File: config.mk
export PLATFORM = asap7
export DESIGN_NAME = axi_axil_bridge_wr
export DESIGN_NICKNAME = d
export VERILOG_FILES = /design/src/rtl/axi_bridge_pkg.sv /design/src/rtl/axil_wr_lane_pack.sv /design/src/rtl/axi_axil_bridge_wr.sv
export SDC_FILE = /design/constraint.sdc
export NUM_CORES = 1
export LEC_CHECK = 0
export BUFFER_PORTS_ARGS = -buffer_cell BUFx2_ASAP7_75t_R
export CORE_ASPECT_RATIO = 0.75
export CORE_UTILIZATION = 49
export CORNER = TC
export CTS_CLUSTER_DIAMETER = 25
export DETAILED_ROUTE_END_ITERATION = 8
export PLACE_DENSITY = 0.8
export SKIP_CTS_REPAIR_TIMING = 1
export SYNTH_ARGS = -nofsm -noshare
export SYNTH_HDL_FRONTEND = slang
export SYNTH_SLANG_ARGS = --single-unit
File: constraint.sdc
# times in ps, capacitances in fF
create_clock -name clk -period 290 [get_ports clk]
set_input_delay 14.5 -clock clk [delete_from_list [all_inputs] [get_ports clk]]
set_output_delay 14.5 -clock clk [all_outputs]
set_load 1 [all_outputs]
File: src/rtl/axi_bridge_pkg.sv
// Shared definitions for the AXI-to-AXI-lite write bridge.
// Contents: AXI response and burst codes, write-bridge FSM state encoding.
// No logic; imported by the bridge top and its lane packer.
package axi_bridge_pkg;

  localparam logic [1:0] RESP_OKAY   = 2'b00;
  localparam logic [1:0] RESP_SLVERR = 2'b10;
  localparam logic [1:0] BURST_INCR  = 2'b01;

  // Encoding 3'd7 is unused; the FSM treats it as IDLE.
  typedef enum logic [2:0] {
    ST_IDLE      = 3'd0,
    ST_WDATA     = 3'd1,
    ST_LITE      = 3'd2,
    ST_WF_B      = 3'd3,
    ST_RESP      = 3'd4,
    ST_ERR_DRAIN = 3'd5,
    ST_ERR_RESP  = 3'd6
  } wr_state_e;

endpackage

File: src/rtl/axil_wr_lane_pack.sv
// Purpose: maps one AXI write beat onto the AXI-lite data/strobe lanes.
// Latency: combinational, zero cycles.
// Backpressure: none, pure datapath.
// Ports: addr selects the lane; axi_wdata/axi_wstrb in, axil_wdata/axil_wstrb out.
module axil_wr_lane_pack #(
  parameter int ADDR_WIDTH      = 32,
  parameter int AXI_DATA_WIDTH  = 32,
  parameter int AXIL_DATA_WIDTH = 32
) (
  input  logic [ADDR_WIDTH-1:0]        addr,
  input  logic [AXI_DATA_WIDTH-1:0]    axi_wdata,
  input  logic [AXI_DATA_WIDTH/8-1:0]  axi_wstrb,
  output logic [AXIL_DATA_WIDTH-1:0]   axil_wdata,
  output logic [AXIL_DATA_WIDTH/8-1:0] axil_wstrb
);

  localparam int AXI_BYTES  = AXI_DATA_WIDTH / 8;
  localparam int AXIL_BYTES = AXIL_DATA_WIDTH / 8;
  localparam int AXI_LSB    = $clog2(AXI_BYTES);
  localparam int AXIL_LSB   = $clog2(AXIL_BYTES);

  // Only the lane-select address bits matter here; the rest are folded away.
  logic unused_addr;
  assign unused_addr = ^addr;

  generate
    if (AXI_DATA_WIDTH > AXIL_DATA_WIDTH) begin : g_down
      // Wide AXI beat: pick the lite-sized lane the address points at.
      logic [AXI_LSB-AXIL_LSB-1:0] lane;
      logic [AXI_DATA_WIDTH-1:0]   data_shift;
      logic [AXI_BYTES-1:0]        strb_shift;
      assign lane       = addr[AXI_LSB-1:AXIL_LSB];
      assign data_shift = axi_wdata >> (lane * AXIL_DATA_WIDTH);
      assign strb_shift = axi_wstrb >> (lane * AXIL_BYTES);
      assign axil_wdata = data_shift[AXIL_DATA_WIDTH-1:0];
      assign axil_wstrb = strb_shift[AXIL_BYTES-1:0];
    end else if (AXI_DATA_WIDTH < AXIL_DATA_WIDTH) begin : g_up
      // Narrow AXI beat: copy data to every lane, enable only the addressed one.
      localparam int RATIO = AXIL_DATA_WIDTH / AXI_DATA_WIDTH;
      logic [AXIL_LSB-AXI_LSB-1:0] lane;
      assign lane       = addr[AXIL_LSB-1:AXI_LSB];
      assign axil_wdata = {RATIO{axi_wdata}};
      assign axil_wstrb = AXIL_BYTES'(axi_wstrb) << (lane * AXI_BYTES);
    end else begin : g_pass
      assign axil_wdata = axi_wdata;
      assign axil_wstrb = axi_wstrb;
    end
  endgenerate

endmodule

File: src/rtl/axi_axil_bridge_wr.sv
// Purpose: converts single-beat AXI writes into AXI-lite writes; bursts get SLVERR.
// Latency: AW hs cycle 0, W hs 1, lite AW/W 2, lite B 3, s_axi_bvalid 4 (zero-wait peers).
// Backpressure: one transaction in flight; AW/W ready only in their own states.
// Ports: s_axi_aw*/w*/b* AXI slave write side, m_axil_aw*/w*/b* AXI-lite master side.
module axi_axil_bridge_wr
  import axi_bridge_pkg::*;
#(
  parameter int ADDR_WIDTH      = 32,
  parameter int AXI_DATA_WIDTH  = 32,
  parameter int AXI_ID_WIDTH    = 8,
  parameter int AXIL_DATA_WIDTH = 32
) (
  input  logic                         clk,
  input  logic                         rst,
  input  logic [AXI_ID_WIDTH-1:0]      s_axi_awid,
  input  logic [ADDR_WIDTH-1:0]        s_axi_awaddr,
  input  logic [7:0]                   s_axi_awlen,
  input  logic [1:0]                   s_axi_awburst,
  input  logic                         s_axi_awvalid,
  output logic                         s_axi_awready,
  input  logic [AXI_DATA_WIDTH-1:0]    s_axi_wdata,
  input  logic [AXI_DATA_WIDTH/8-1:0]  s_axi_wstrb,
  input  logic                         s_axi_wlast,
  input  logic                         s_axi_wvalid,
  output logic                         s_axi_wready,
  output logic [AXI_ID_WIDTH-1:0]      s_axi_bid,
  output logic [1:0]                   s_axi_bresp,
  output logic                         s_axi_bvalid,
  input  logic                         s_axi_bready,
  output logic [ADDR_WIDTH-1:0]        m_axil_awaddr,
  output logic                         m_axil_awvalid,
  input  logic                         m_axil_awready,
  output logic [AXIL_DATA_WIDTH-1:0]   m_axil_wdata,
  output logic [AXIL_DATA_WIDTH/8-1:0] m_axil_wstrb,
  output logic                         m_axil_wvalid,
  input  logic                         m_axil_wready,
  input  logic [1:0]                   m_axil_bresp,
  input  logic                         m_axil_bvalid,
  output logic                         m_axil_bready
);

  wr_state_e                   state_q, state_d;
  logic [AXI_ID_WIDTH-1:0]     id_q;
  logic [ADDR_WIDTH-1:0]       addr_q;
  logic [AXI_DATA_WIDTH-1:0]   wdata_q;
  logic [AXI_DATA_WIDTH/8-1:0] wstrb_q;
  logic [1:0]                  bresp_q;
  logic                        aw_done, w_done;
  logic                        lite_aw_hs, lite_w_hs;

  // Burst type never changes the outcome: length alone decides accept vs. reject.
  logic unused_burst;
  assign unused_burst = ^s_axi_awburst;

  assign lite_aw_hs = m_axil_awvalid && m_axil_awready;
  assign lite_w_hs  = m_axil_wvalid && m_axil_wready;

  // State register
  always_ff @(posedge clk) begin
    if (rst) state_q <= ST_IDLE;
    else     state_q <= state_d;
  end

  // Next-state logic
  always_comb begin
    state_d = state_q;
    case (state_q)
      ST_IDLE:      if (s_axi_awvalid)
                      state_d = (s_axi_awlen == 8'd0) ? ST_WDATA : ST_ERR_DRAIN;
      ST_WDATA:     if (s_axi_wvalid) state_d = ST_LITE;
      // Lite AW and W complete independently; leave once both have.
      ST_LITE:      if ((aw_done || lite_aw_hs) && (w_done || lite_w_hs))
                      state_d = ST_WF_B;
      ST_WF_B:      if (m_axil_bvalid) state_d = ST_RESP;
      ST_RESP:      if (s_axi_bready) state_d = ST_IDLE;
      ST_ERR_DRAIN: if (s_axi_wvalid && s_axi_wlast) state_d = ST_ERR_RESP;
      ST_ERR_RESP:  if (s_axi_bready) state_d = ST_IDLE;
      default:      state_d = ST_IDLE;
    endcase
  end

  // Outputs
  always_comb begin
    s_axi_awready  = 1'b0;
    s_axi_wready   = 1'b0;
    s_axi_bvalid   = 1'b0;
    s_axi_bid      = '0;
    s_axi_bresp    = RESP_OKAY;
    m_axil_awvalid = 1'b0;
    m_axil_wvalid  = 1'b0;
    m_axil_bready  = 1'b0;
    case (state_q)
      ST_IDLE:      s_axi_awready = 1'b1;
      ST_WDATA:     s_axi_wready  = 1'b1;
      ST_LITE: begin
        m_axil_awvalid = !aw_done;
        m_axil_wvalid  = !w_done;
      end
      ST_WF_B:      m_axil_bready = 1'b1;
      ST_RESP: begin
        s_axi_bvalid = 1'b1;
        s_axi_bid    = id_q;
        s_axi_bresp  = bresp_q;
      end
      ST_ERR_DRAIN: s_axi_wready = 1'b1;
      ST_ERR_RESP: begin
        s_axi_bvalid = 1'b1;
        s_axi_bid    = id_q;
        s_axi_bresp  = RESP_SLVERR;
      end
      default: ;
    endcase
  end

  // Captured transaction context
  always_ff @(posedge clk) begin
    if (rst) begin
      id_q    <= '0;
      addr_q  <= '0;
      wdata_q <= '0;
      wstrb_q <= '0;
      bresp_q <= RESP_OKAY;
      aw_done <= 1'b0;
      w_done  <= 1'b0;
    end else begin
      if (state_q == ST_IDLE && s_axi_awvalid) begin
        id_q   <= s_axi_awid;
        addr_q <= s_axi_awaddr;
      end
      if (state_q == ST_WDATA && s_axi_wvalid) begin
        wdata_q <= s_axi_wdata;
        wstrb_q <= s_axi_wstrb;
        aw_done <= 1'b0;
        w_done  <= 1'b0;
      end
      if (lite_aw_hs) aw_done <= 1'b1;
      if (lite_w_hs)  w_done  <= 1'b1;
      if (state_q == ST_WF_B && m_axil_bvalid) bresp_q <= m_axil_bresp;
    end
  end

  // Address goes out unmodified and held in a register, so it is stable while valid.
  assign m_axil_awaddr = addr_q;

  axil_wr_lane_pack #(
    .ADDR_WIDTH      (ADDR_WIDTH),
    .AXI_DATA_WIDTH  (AXI_DATA_WIDTH),
    .AXIL_DATA_WIDTH (AXIL_DATA_WIDTH)
  ) u_lane_pack (
    .addr       (addr_q),
    .axi_wdata  (wdata_q),
    .axi_wstrb  (wstrb_q),
    .axil_wdata (m_axil_wdata),
    .axil_wstrb (m_axil_wstrb)
  );

endmodule

==> results of run 1 <==
routing by layer:
metal  part of all wire  GRT usage
M2                 0.34      0.197
M3                 0.48      0.162
M4                 0.11     0.0537
M5                0.066     0.0483
M6                    0          0
M7                    0          0
power by group through the flow:
stage               Clock [mW]  Combinational (mW)  Sequential (mW)
detailed placement           0               0.596            0.582
finish                   0.247               0.632            0.568
CTS                      0.250               0.599            0.566
global placement             0               0.590            0.581
global route             0.259               0.662            0.573
floorplan                    0               0.469            0.570
worst paths after layout:
kind | start | endpoint | slack [ps] | cells after the start
worst max-delay path | state_q[0] | s_axi_awready | 16 | 3
worst min-delay path | s_axi_awid[5] | id_q[5] | -20 | 2
worst max register to register | state_q[1] | wdata_q[14] | 41 | 5
worst min register to register | wdata_q[24] | wdata_q[24] | 82 | 2
cells by family (layout without fill, tap and decap cells):
group | count (synthesis) | count (layout)
buf+inv | 112 | 412
simple gates | 75 | 75
flops | 83 | 83
compound gates | 123 | 123
xor+xnor | 1 | 1
critical path: stages (launching register included):
cell	delay (ps)
DFFHQNx2	76
AND3x1	43
BUFx4f	43
BUFx2	32
flip-flops by register name, indices dropped and copies added (netlist names):
signal and count:
w_done 1, aw_done 1, id_q 8, wstrb_q 4, bresp_q 2, m_axil_awaddr 32
wdata_q 32, state_q 3
layout make-up:
cell class / instances / share of cell area
clock buffer: 12 / 0.0233
tap: 64 / 0.0247
multi-input combinational: 199 / 0.271
clock inverter: 4 / 0.00424
sequential: 83 / 0.320
inverter: 79 / 0.0467
timing repair buffer: 317 / 0.310
cell usage in the layout, fill, tap and decap left out, drive strengths merged, types with 2 or more instances in the layout:
master  instances
BUF           329
DFFHQN         83
INV            83
OA211          80
NAND2          48
AO21           33
NOR2           11
AND3            6
AND2            5
AO32            3
AO22            3
OR4             2
OR3             2
==> impl_metrics.csv, run 1 <==
group,metric,value,unit
power_and_ir_drop,cellPowerDensity,19100,mW/mm2
layout,utilization,0.746,
clock_network,clock_sinks,83,
outcome,violations,"negative hold slack",
power_and_ir_drop,peakVddDrop,5.41,mV
layout,final_cell_area,75.6,um2
synth,syn_nets,491,
synth,synth_comb_area_leader,"compound AO/OA/AOI/OAI gates",
routing,drt-m2-wl,462,um
global_route,grt_pass1_wl,1830,um
outcome,run_status,"finished with violations",
layout,nNetsFinal,786,
layout,multi_input_area,20.4,um2
global_route,overflow,0,
layout,n_fill_cell,490,
global_route,grt_pass1_vias,4065,
placed_design,hpwl,875,um
routing,drtIter0Drc,107,
die,rows,32,
synth,ys_seq_area_frac,0.474,
synth,synthArstFlopShare,0,
power_and_ir_drop,power.internal,977,uW
synth,synthesis.area,51.1,um2
synth,yosys.area.top_type_share,0.474,
timing,fin_ws,16.0,ps
layout,diodes,0,
timing,final.hold.worst_slack,-20.3,ps
power_and_ir_drop,p_switching,470,uW
synth,ys_warn_count,1,
timing,setup_violations,0,
timing,rsz0062_at_grt,"no",
timing,fin_crit_sh,0.945,
layout,finalNonFillerCells,758,
placed_design,gp_congestion,0.546,
die,die-area,150,um2
layout,drive_gt1_frac,0.617,
synth,synthTopCellsByArea,"DFFHQNx1, OA211x2, NAND2x1, INVx1, AO21x1",
placed_design,dp_slack,38.7,ps
clock_network,cts_tree,"built",
synth,synth_xor_area_frac,0.00314,
power_and_ir_drop,netSwitchingFraction,0.325,
synth,synth_fa_ha_area_frac,0,
clock_network,clock_latency,63,ps
clock_network,clk_path_buf_depth,2,
timing,fin_setup_tns,0,ps
critical_path,crit_required,276,ps
power_and_ir_drop,seqPwrFrac,0.393,
die,die_h,10.8,um
layout,synthToLayoutAreaGrowth,47.9,%
layout,seqCellArea,24.2,um2
synth,ys_top_cells_by_count,"DFFHQNx1, OA211x2, INVx1",
global_route,track_usage,0.0926,
synth,syn_avg_cell_area,0.130,um2
routing,wl_per_cell,1.78,um
clock_network,cts_root_buf,"BUFx4",
timing,tightestPinTransition,86.4,ps
timing,min_period,274,ps
clock_network,cts_buffers,9,
synth,synth.most_common_cell,"DFFHQNx1",
timing,max_freq,3650,MHz
die,ios,181,
routing,avgViaCountPerCell,6.23,
routing,drc,0,
placed_design,dp.cells,615,
routing,routed_wl,1350,um
routing,m4_length,153,um
die,start_util,0.505,
critical_path,cp_max_fo,33,
placed_design,portBuffers,178,
synth,synthCells,394,
critical_path,critPathLaunchType,"flop",
timing,drv_slew,0,
routing,dr.pass1.iters,4,
synth,synth_top_cell_by_area,"DFFHQNx1",
timing,slew-limit-headroom,0.730,
power_and_ir_drop,finalPower,1.45,mW
synth,synth_compound_area_frac,0.266,
timing,hold_violations,17,
power_and_ir_drop,p_leak,69.8,nW
critical_path,crit_type,"reg -> out",
die,coreArea,101,um2
clock_network,htree_levels,3,
synth,synth.distinct_cells,27,
placed_design,dpl_cell_area,64.2,um2
min_path,min_path_type,"in -> reg",
routing,vias,4724,
power_and_ir_drop,p_clk_frac,0.170,
timing,finalClockSkew,3.33,ps
critical_path,cp.arrival,260,ps
synth,ys.flop_type,"DFFHQNx1",
critical_path,crit_path_end_kind,"primary output",
power_and_ir_drop,p_comb_frac,0.437,
synth,ys_ff_latch,83,
die,fp.dieW,13.8,um
clock_network,clkSlewWorstSetupHoldPaths,26,ps
routing,dr_wl_m3,645,um
synth,synth_simple_gate_area_share,0.131,
run,drv_cap,0,
global_route,grt_max_degree,34,
routing,ant_nets,0,
Power figures use the tool's default switching activity.
==> run 2, diff against run 1 <==
--- a/config.mk
+++ b/config.mk
@@ -5,13 +5,14 @@
 export SDC_FILE = /design/constraint.sdc
 export NUM_CORES = 1
 export LEC_CHECK = 0
+export ABC_AREA = 1
 export BUFFER_PORTS_ARGS = -buffer_cell BUFx2_ASAP7_75t_R
 export CORE_ASPECT_RATIO = 0.75
-export CORE_UTILIZATION = 49
+export CORE_UTILIZATION = 35
 export CORNER = TC
 export CTS_CLUSTER_DIAMETER = 25
 export DETAILED_ROUTE_END_ITERATION = 8
-export PLACE_DENSITY = 0.8
+export PLACE_DENSITY = 0.6
 export SKIP_CTS_REPAIR_TIMING = 1
 export SYNTH_ARGS = -nofsm -noshare
 export SYNTH_HDL_FRONTEND = slang
==> impl_metrics.csv, run 2 <==
group,metric,value,unit
outcome,run_status,"finished with violations",
outcome,violations,"negative hold slack",
synth,synth.most_common_cell,"INVx1",
routing,wl_per_cell,1.57,um
die,fp.dieW,16.5,um
timing,slew-limit-headroom,0.515,
run,drv_cap,0,
critical_path,max_stage_delay,74,ps
synth,ys_ff_latch,83,
synth,synth.distinct_cells,25,
global_route,grt_pass1_wl,1810,um
synth,ys_top_cells_by_count,"INVx1, DFFHQNx1, NAND2x1",
critical_path,r2r_cells,7,
power_and_ir_drop,cellPowerDensity,17500,mW/mm2
critical_path,crit_path_end_kind,"flop",
routing,drt-m2-wl,499,um
synth,synth_comb_area_leader,"compound AO/OA/AOI/OAI gates",
synth,synth_simple_gate_area_share,0.153,
synth,ys_warn_count,1,
layout,nNetsFinal,833,
synth,yosys.area.top_type_share,0.438,
power_and_ir_drop,peakVddDrop,5.32,mV
synth,synth_compound_area_frac,0.272,
global_route,use_m3,0.103,
synth,synth_fa_ha_area_frac,0,
layout,drive_gt1_frac,0.539,
critical_path,path_buf_inv,3,
critical_path,crit_required,350,ps
min_path,min_path_cells,2,
synth,synthTopCellsByArea,"DFFHQNx1, OA211x2, AOI21x1, OAI21x1, NAND2x1",
die,ios,181,
synth,syn_nets,519,
die,die_h,12.9,um
die,die-area,213,um2
timing,final.hold.worst_slack,-21.0,ps
layout,diodes,0,
routing,vias,4728,
routing,avgViaCountPerCell,5.77,
routing,drc,0,
synth,synth_xor_area_frac,0,
routing,routed_wl,1290,um
placed_design,hpwl,898,um
routing,dr.pass1.iters,3,
global_route,use_m4,0.0482,
timing,fin_ws,16.6,ps
layout,layout_common_cells,"BUFx2, INVx1, DFFHQNx1",
timing,drv_slew,0,
routing,dr_wl_m3,557,um
synth,synth_top_cell_by_area,"DFFHQNx1",
global_route,grt-busiest-layer,"M2",
timing,fin_setup_tns,0,ps
routing,m4_length,170,um
clock_network,clock_latency,64,ps
critical_path,critPathLaunchType,"flop",
clock_network,cts_buffers,9,
timing,fin_crit_sh,0.943,
layout,n_fill_cell,774,
placed_design,gp_congestion,0.552,
timing,rsz0062_at_grt,"no",
synth,ys_seq_area_frac,0.438,
layout,final_common_cell,"BUFx2",
timing,setup_violations,0,
global_route,grt_use_m2,0.156,
critical_path,cp_num_cells,7,
die,rows,40,
critical_path,cp_slowest_cell,"DFFHQNx2",
global_route,grt_max_degree,46,
critical_path,cp.arrival,333,ps
timing,min_period,273,ps
clock_network,cts_tree,"built",
clock_network,htree_levels,3,
die,start_util,0.354,
synth,synthesis.area,55.3,um2
placed_design,portBuffers,178,
clock_network,clkSlewWorstSetupHoldPaths,25,ps
global_route,grt_pass1_vias,3964,
clock_network,cts_root_buf,"BUFx4",
critical_path,path_cells,"BUFx3 > NAND3x2 > INVx4 > NAND2x2 > BUFx6f > NAND2x1 > OA211x2",
critical_path,critical-path-top-delay-family,"buffers and inverters",
routing,drtIter0Drc,86,
die,coreArea,156,um2
clock_network,clk_path_buf_depth,2,
timing,hold_violations,23,
global_route,track_usage,0.0663,
min_path,min_path_type,"in -> reg",
timing,finalClockSkew,3.90,ps
synth,syn_avg_cell_area,0.131,um2
placed_design,dp_slack,33.7,ps
routing,ant_nets,0,
timing,max_freq,3660,MHz
layout,synthToLayoutAreaGrowth,46.4,%
clock_network,clock_sinks,83,
critical_path,cp_max_fo,45,
critical_path,crit_type,"reg -> reg",
power_and_ir_drop,p_leak,71.1,nW
global_route,overflow,0,
synth,ys.flop_type,"DFFHQNx1",
synth,synthCells,422,
synth,synthArstFlopShare,0,
timing,tightestPinTransition,155,ps
run 2: worst paths after layout:
path | start | to | slack, ps
worst max-delay path | state_q[2] | m_axil_awaddr[9] | 17
worst min register to register | wdata_q[14] | wdata_q[14] | 52
worst max register to register | state_q[2] | m_axil_awaddr[9] | 17
worst min-delay path | s_axi_awid[4] | id_q[4] | -21
run 2: per-stage QoR:
step | hold WS [ps] | cell area [um2] | total power [mW] | utilization | std cells
global placement | 40.5 | 68.7 | 1.15 | 0.440 | 664
global route | -26.9 | 81.0 | 1.48 | 0.518 | 819
floorplan | 21.5 | 55.3 | 1.03 | - | 422
detailed placement | 41.1 | 68.7 | 1.16 | 0.440 | 664
finish | -21.0 | 81.0 | 1.42 | 0.518 | 819
CTS | -33.3 | 70.6 | 1.38 | 0.451 | 678
run 2: layer usage:
metal,vias to the layer above,part of all wire
M5,0,0.047
M1,1965,-
M2,2358,0.39
M6,0,0
M7,-,0
M3,316,0.43
M4,89,0.13
run 2: cells by family (layout without fill, tap and decap cells):
group / after synthesis / after routing
AOI/OAI and AO/OA: 128 / 128
buffers and inverters: 123 / 440
and+or+nand+nor: 88 / 88
DFF: 83 / 83
run 2: power breakdown:
part           leakage, nW  internal, mW  switching (mW)
combinational         49.9         0.297           0.311
clock                 2.46         0.115           0.117
sequential            18.7         0.510          0.0700
run 2: final cells by class:
type / instances / area [um2] / share of cell area
clock inverter: 2 / 0.190 / 0.00234
inverter: 94 / 4.21 / 0.0520
clock buffer: 12 / 1.68 / 0.0207
tap: 80 / 2.33 / 0.0288
sequential: 83 / 24.2 / 0.299
timing repair buffer: 332 / 24.8 / 0.306
multi-input combinational: 216 / 23.5 / 0.291
==> run 3, diff against run 2 <==
--- a/config.mk
+++ b/config.mk
@@ -13,6 +13,7 @@
 export CTS_CLUSTER_DIAMETER = 25
 export DETAILED_ROUTE_END_ITERATION = 8
 export PLACE_DENSITY = 0.6
+export RECOVER_POWER = 100
 export SKIP_CTS_REPAIR_TIMING = 1
 export SYNTH_ARGS = -nofsm -noshare
 export SYNTH_HDL_FRONTEND = slang
==> impl_metrics.csv, run 3 (synthesis gave the netlist of run 2 again) <==
group,metric,value,unit
power_and_ir_drop,p_comb_frac,0.426,
critical_path,cp_slowest_cell,"DFFHQNx2",
critical_path,max_stage_delay,74,ps
clock_network,htree_levels,3,
routing,avgViaCountPerCell,5.78,
layout,n_fill_cell,778,
timing,drv_slew,0,
global_route,use_m3,0.103,
layout,finalNonFillerCells,819,
power_and_ir_drop,power.internal,917,uW
routing,dr.pass1.iters,3,
layout,layout_common_cells,"BUFx2, INVx1, DFFHQNx1",
global_route,grt_pass1_vias,3964,
routing,routed_wl,1290,um
placed_design,dp.cells,664,
min_path,min_from,"s_axi_awid[4]",
power_and_ir_drop,seqPwrFrac,0.410,
die,fp.dieW,16.5,um
run,drv_cap,0,
routing,drc,0,
outcome,run_status,"finished with violations",
layout,utilization,0.517,
routing,m4_length,167,um
global_route,grt_max_degree,46,
global_route,overflow,0,
power_and_ir_drop,netSwitchingFraction,0.352,
layout,synthToLayoutAreaGrowth,46.0,%
clock_network,cts_buffers,9,
power_and_ir_drop,p_switching,498,uW
die,ios,181,
timing,finalClockSkew,3.94,ps
outcome,violations,"negative hold slack",
min_path,min_path_type,"in -> reg",
critical_path,timing.rr.start,"state_q[2]",
global_route,grt-busiest-layer,"M2",
global_route,track_usage,0.0663,
timing,final.hold.worst_slack,-21.0,ps
routing,vias,4737,
layout,drive_gt1_frac,0.539,
critical_path,crit_type,"reg -> reg",
critical_path,crit_path_start,"state_q[2]",
die,start_util,0.354,
clock_network,clkSlewWorstSetupHoldPaths,25,ps
layout,final_common_cell,"BUFx2",
timing,fin_crit_sh,0.958,
global_route,grt_use_m2,0.156,
routing,drtIter0Drc,71,
clock_network,clock_latency,64,ps
power_and_ir_drop,cellPowerDensity,17500,mW/mm2
placed_design,hpwl,898,um
routing,ant_nets,0,
critical_path,path_cells,"BUFx3 > NAND3x2 > INVx4 > NAND2x2 > BUFx3 > NAND2x1 > OA211x2",
die,die-area,213,um2
clock_network,clk_path_buf_depth,2,
die,coreArea,156,um2
timing,min_period,278,ps
critical_path,crit_top_cell,"BUFx3",
clock_network,cts_root_buf,"BUFx4",
layout,diodes,0,
critical_path,cp_max_fo,35,
placed_design,portBuffers,178,
critical_path,cp.arrival,337,ps
clock_network,clock_sinks,83,
power_and_ir_drop,p_leak,70.4,nW
placed_design,gp_congestion,0.552,
critical_path,crit_path_end_kind,"flop",
critical_path,critPathLaunchType,"flop",
routing,drt-m2-wl,499,um
timing,slew-limit-headroom,0.485,
layout,nNetsFinal,833,
power_and_ir_drop,peakVddDrop,5.22,mV
global_route,use_m4,0.0482,
critical_path,crit_required,349,ps
global_route,grt_pass1_wl,1810,um
routing,dr_wl_m3,560,um
timing,setup_violations,0,
die,die_h,12.9,um
routing,wl_per_cell,1.57,um
power_and_ir_drop,p_clk_frac,0.164,
timing,rsz0062_at_grt,"no",
die,rows,40,
timing,hold_violations,23,
timing,tightestPinTransition,165,ps
clock_network,cts_tree,"built",
timing,max_freq,3600,MHz
-- run 3: power by group through the flow --
stage	Sequential (mW)	Clock [mW]	Combinational, mW
2_1_floorplan	0.586	0	0.448
3_3_place_gp	0.599	0	0.553
3_5_place_dp	0.600	0	0.557
4_1_cts	0.584	0.238	0.559
5_1_grt	0.587	0.249	0.638
6_report	0.580	0.232	0.603
-- run 3: per-stage QoR --
| stage | worst slack (ps) | cell area (um2) | setup TNS [ps] | total power [mW] |
|---|---|---|---|---|
| after floorplan | 48.3 | 55.3 | 0 | 1.03 |
| after global placement | 33.6 | 68.7 | 0 | 1.15 |
| after detailed placement | 33.7 | 68.7 | 0 | 1.16 |
| after CTS | -1.11 | 70.6 | -2.08 | 1.38 |
| after global routing | 0.897 | 80.8 | 0 | 1.47 |
| final | 12.1 | 80.8 | 0 | 1.42 |
-- run 3: cell type report --
cell class | instances | area, um2 | share of cell area
clock buffer | 12 | 1.68 | 0.0208
clock inverter | 2 | 0.190 | 0.00235
inverter | 94 | 4.21 | 0.0522
multi-input combinational | 216 | 23.5 | 0.292
sequential | 83 | 24.2 | 0.300
tap | 80 | 2.33 | 0.0289
timing repair buffer | 332 | 24.6 | 0.304
-- run 3: path summary, 6_finish.rpt --
check,end,slack [ps],depth (start not counted)
min,id_q[4],-21,2
max reg2reg,m_axil_awaddr[22],12,7
min reg2reg,wdata_q[14],52,1
max,m_axil_awaddr[22],12,7
-- run 3: worst max-delay path: cells and delay by family (launching register included) --
| family | cells | cell delay (ps) |
|---|---|---|
| buffers and inverters | 3 | 97 |
| flip-flops | 1 | 74 |
| AND/OR/NAND/NOR | 3 | 53 |
| AO/OA/AOI/OAI | 1 | 39 |
-- run 3: routing by layer --
metal	up-vias	part of all wire
M1	1965	-
M2	2381	0.39
M3	302	0.43
M4	89	0.13
M5	0	0.047
M6	0	0
M7	-	0
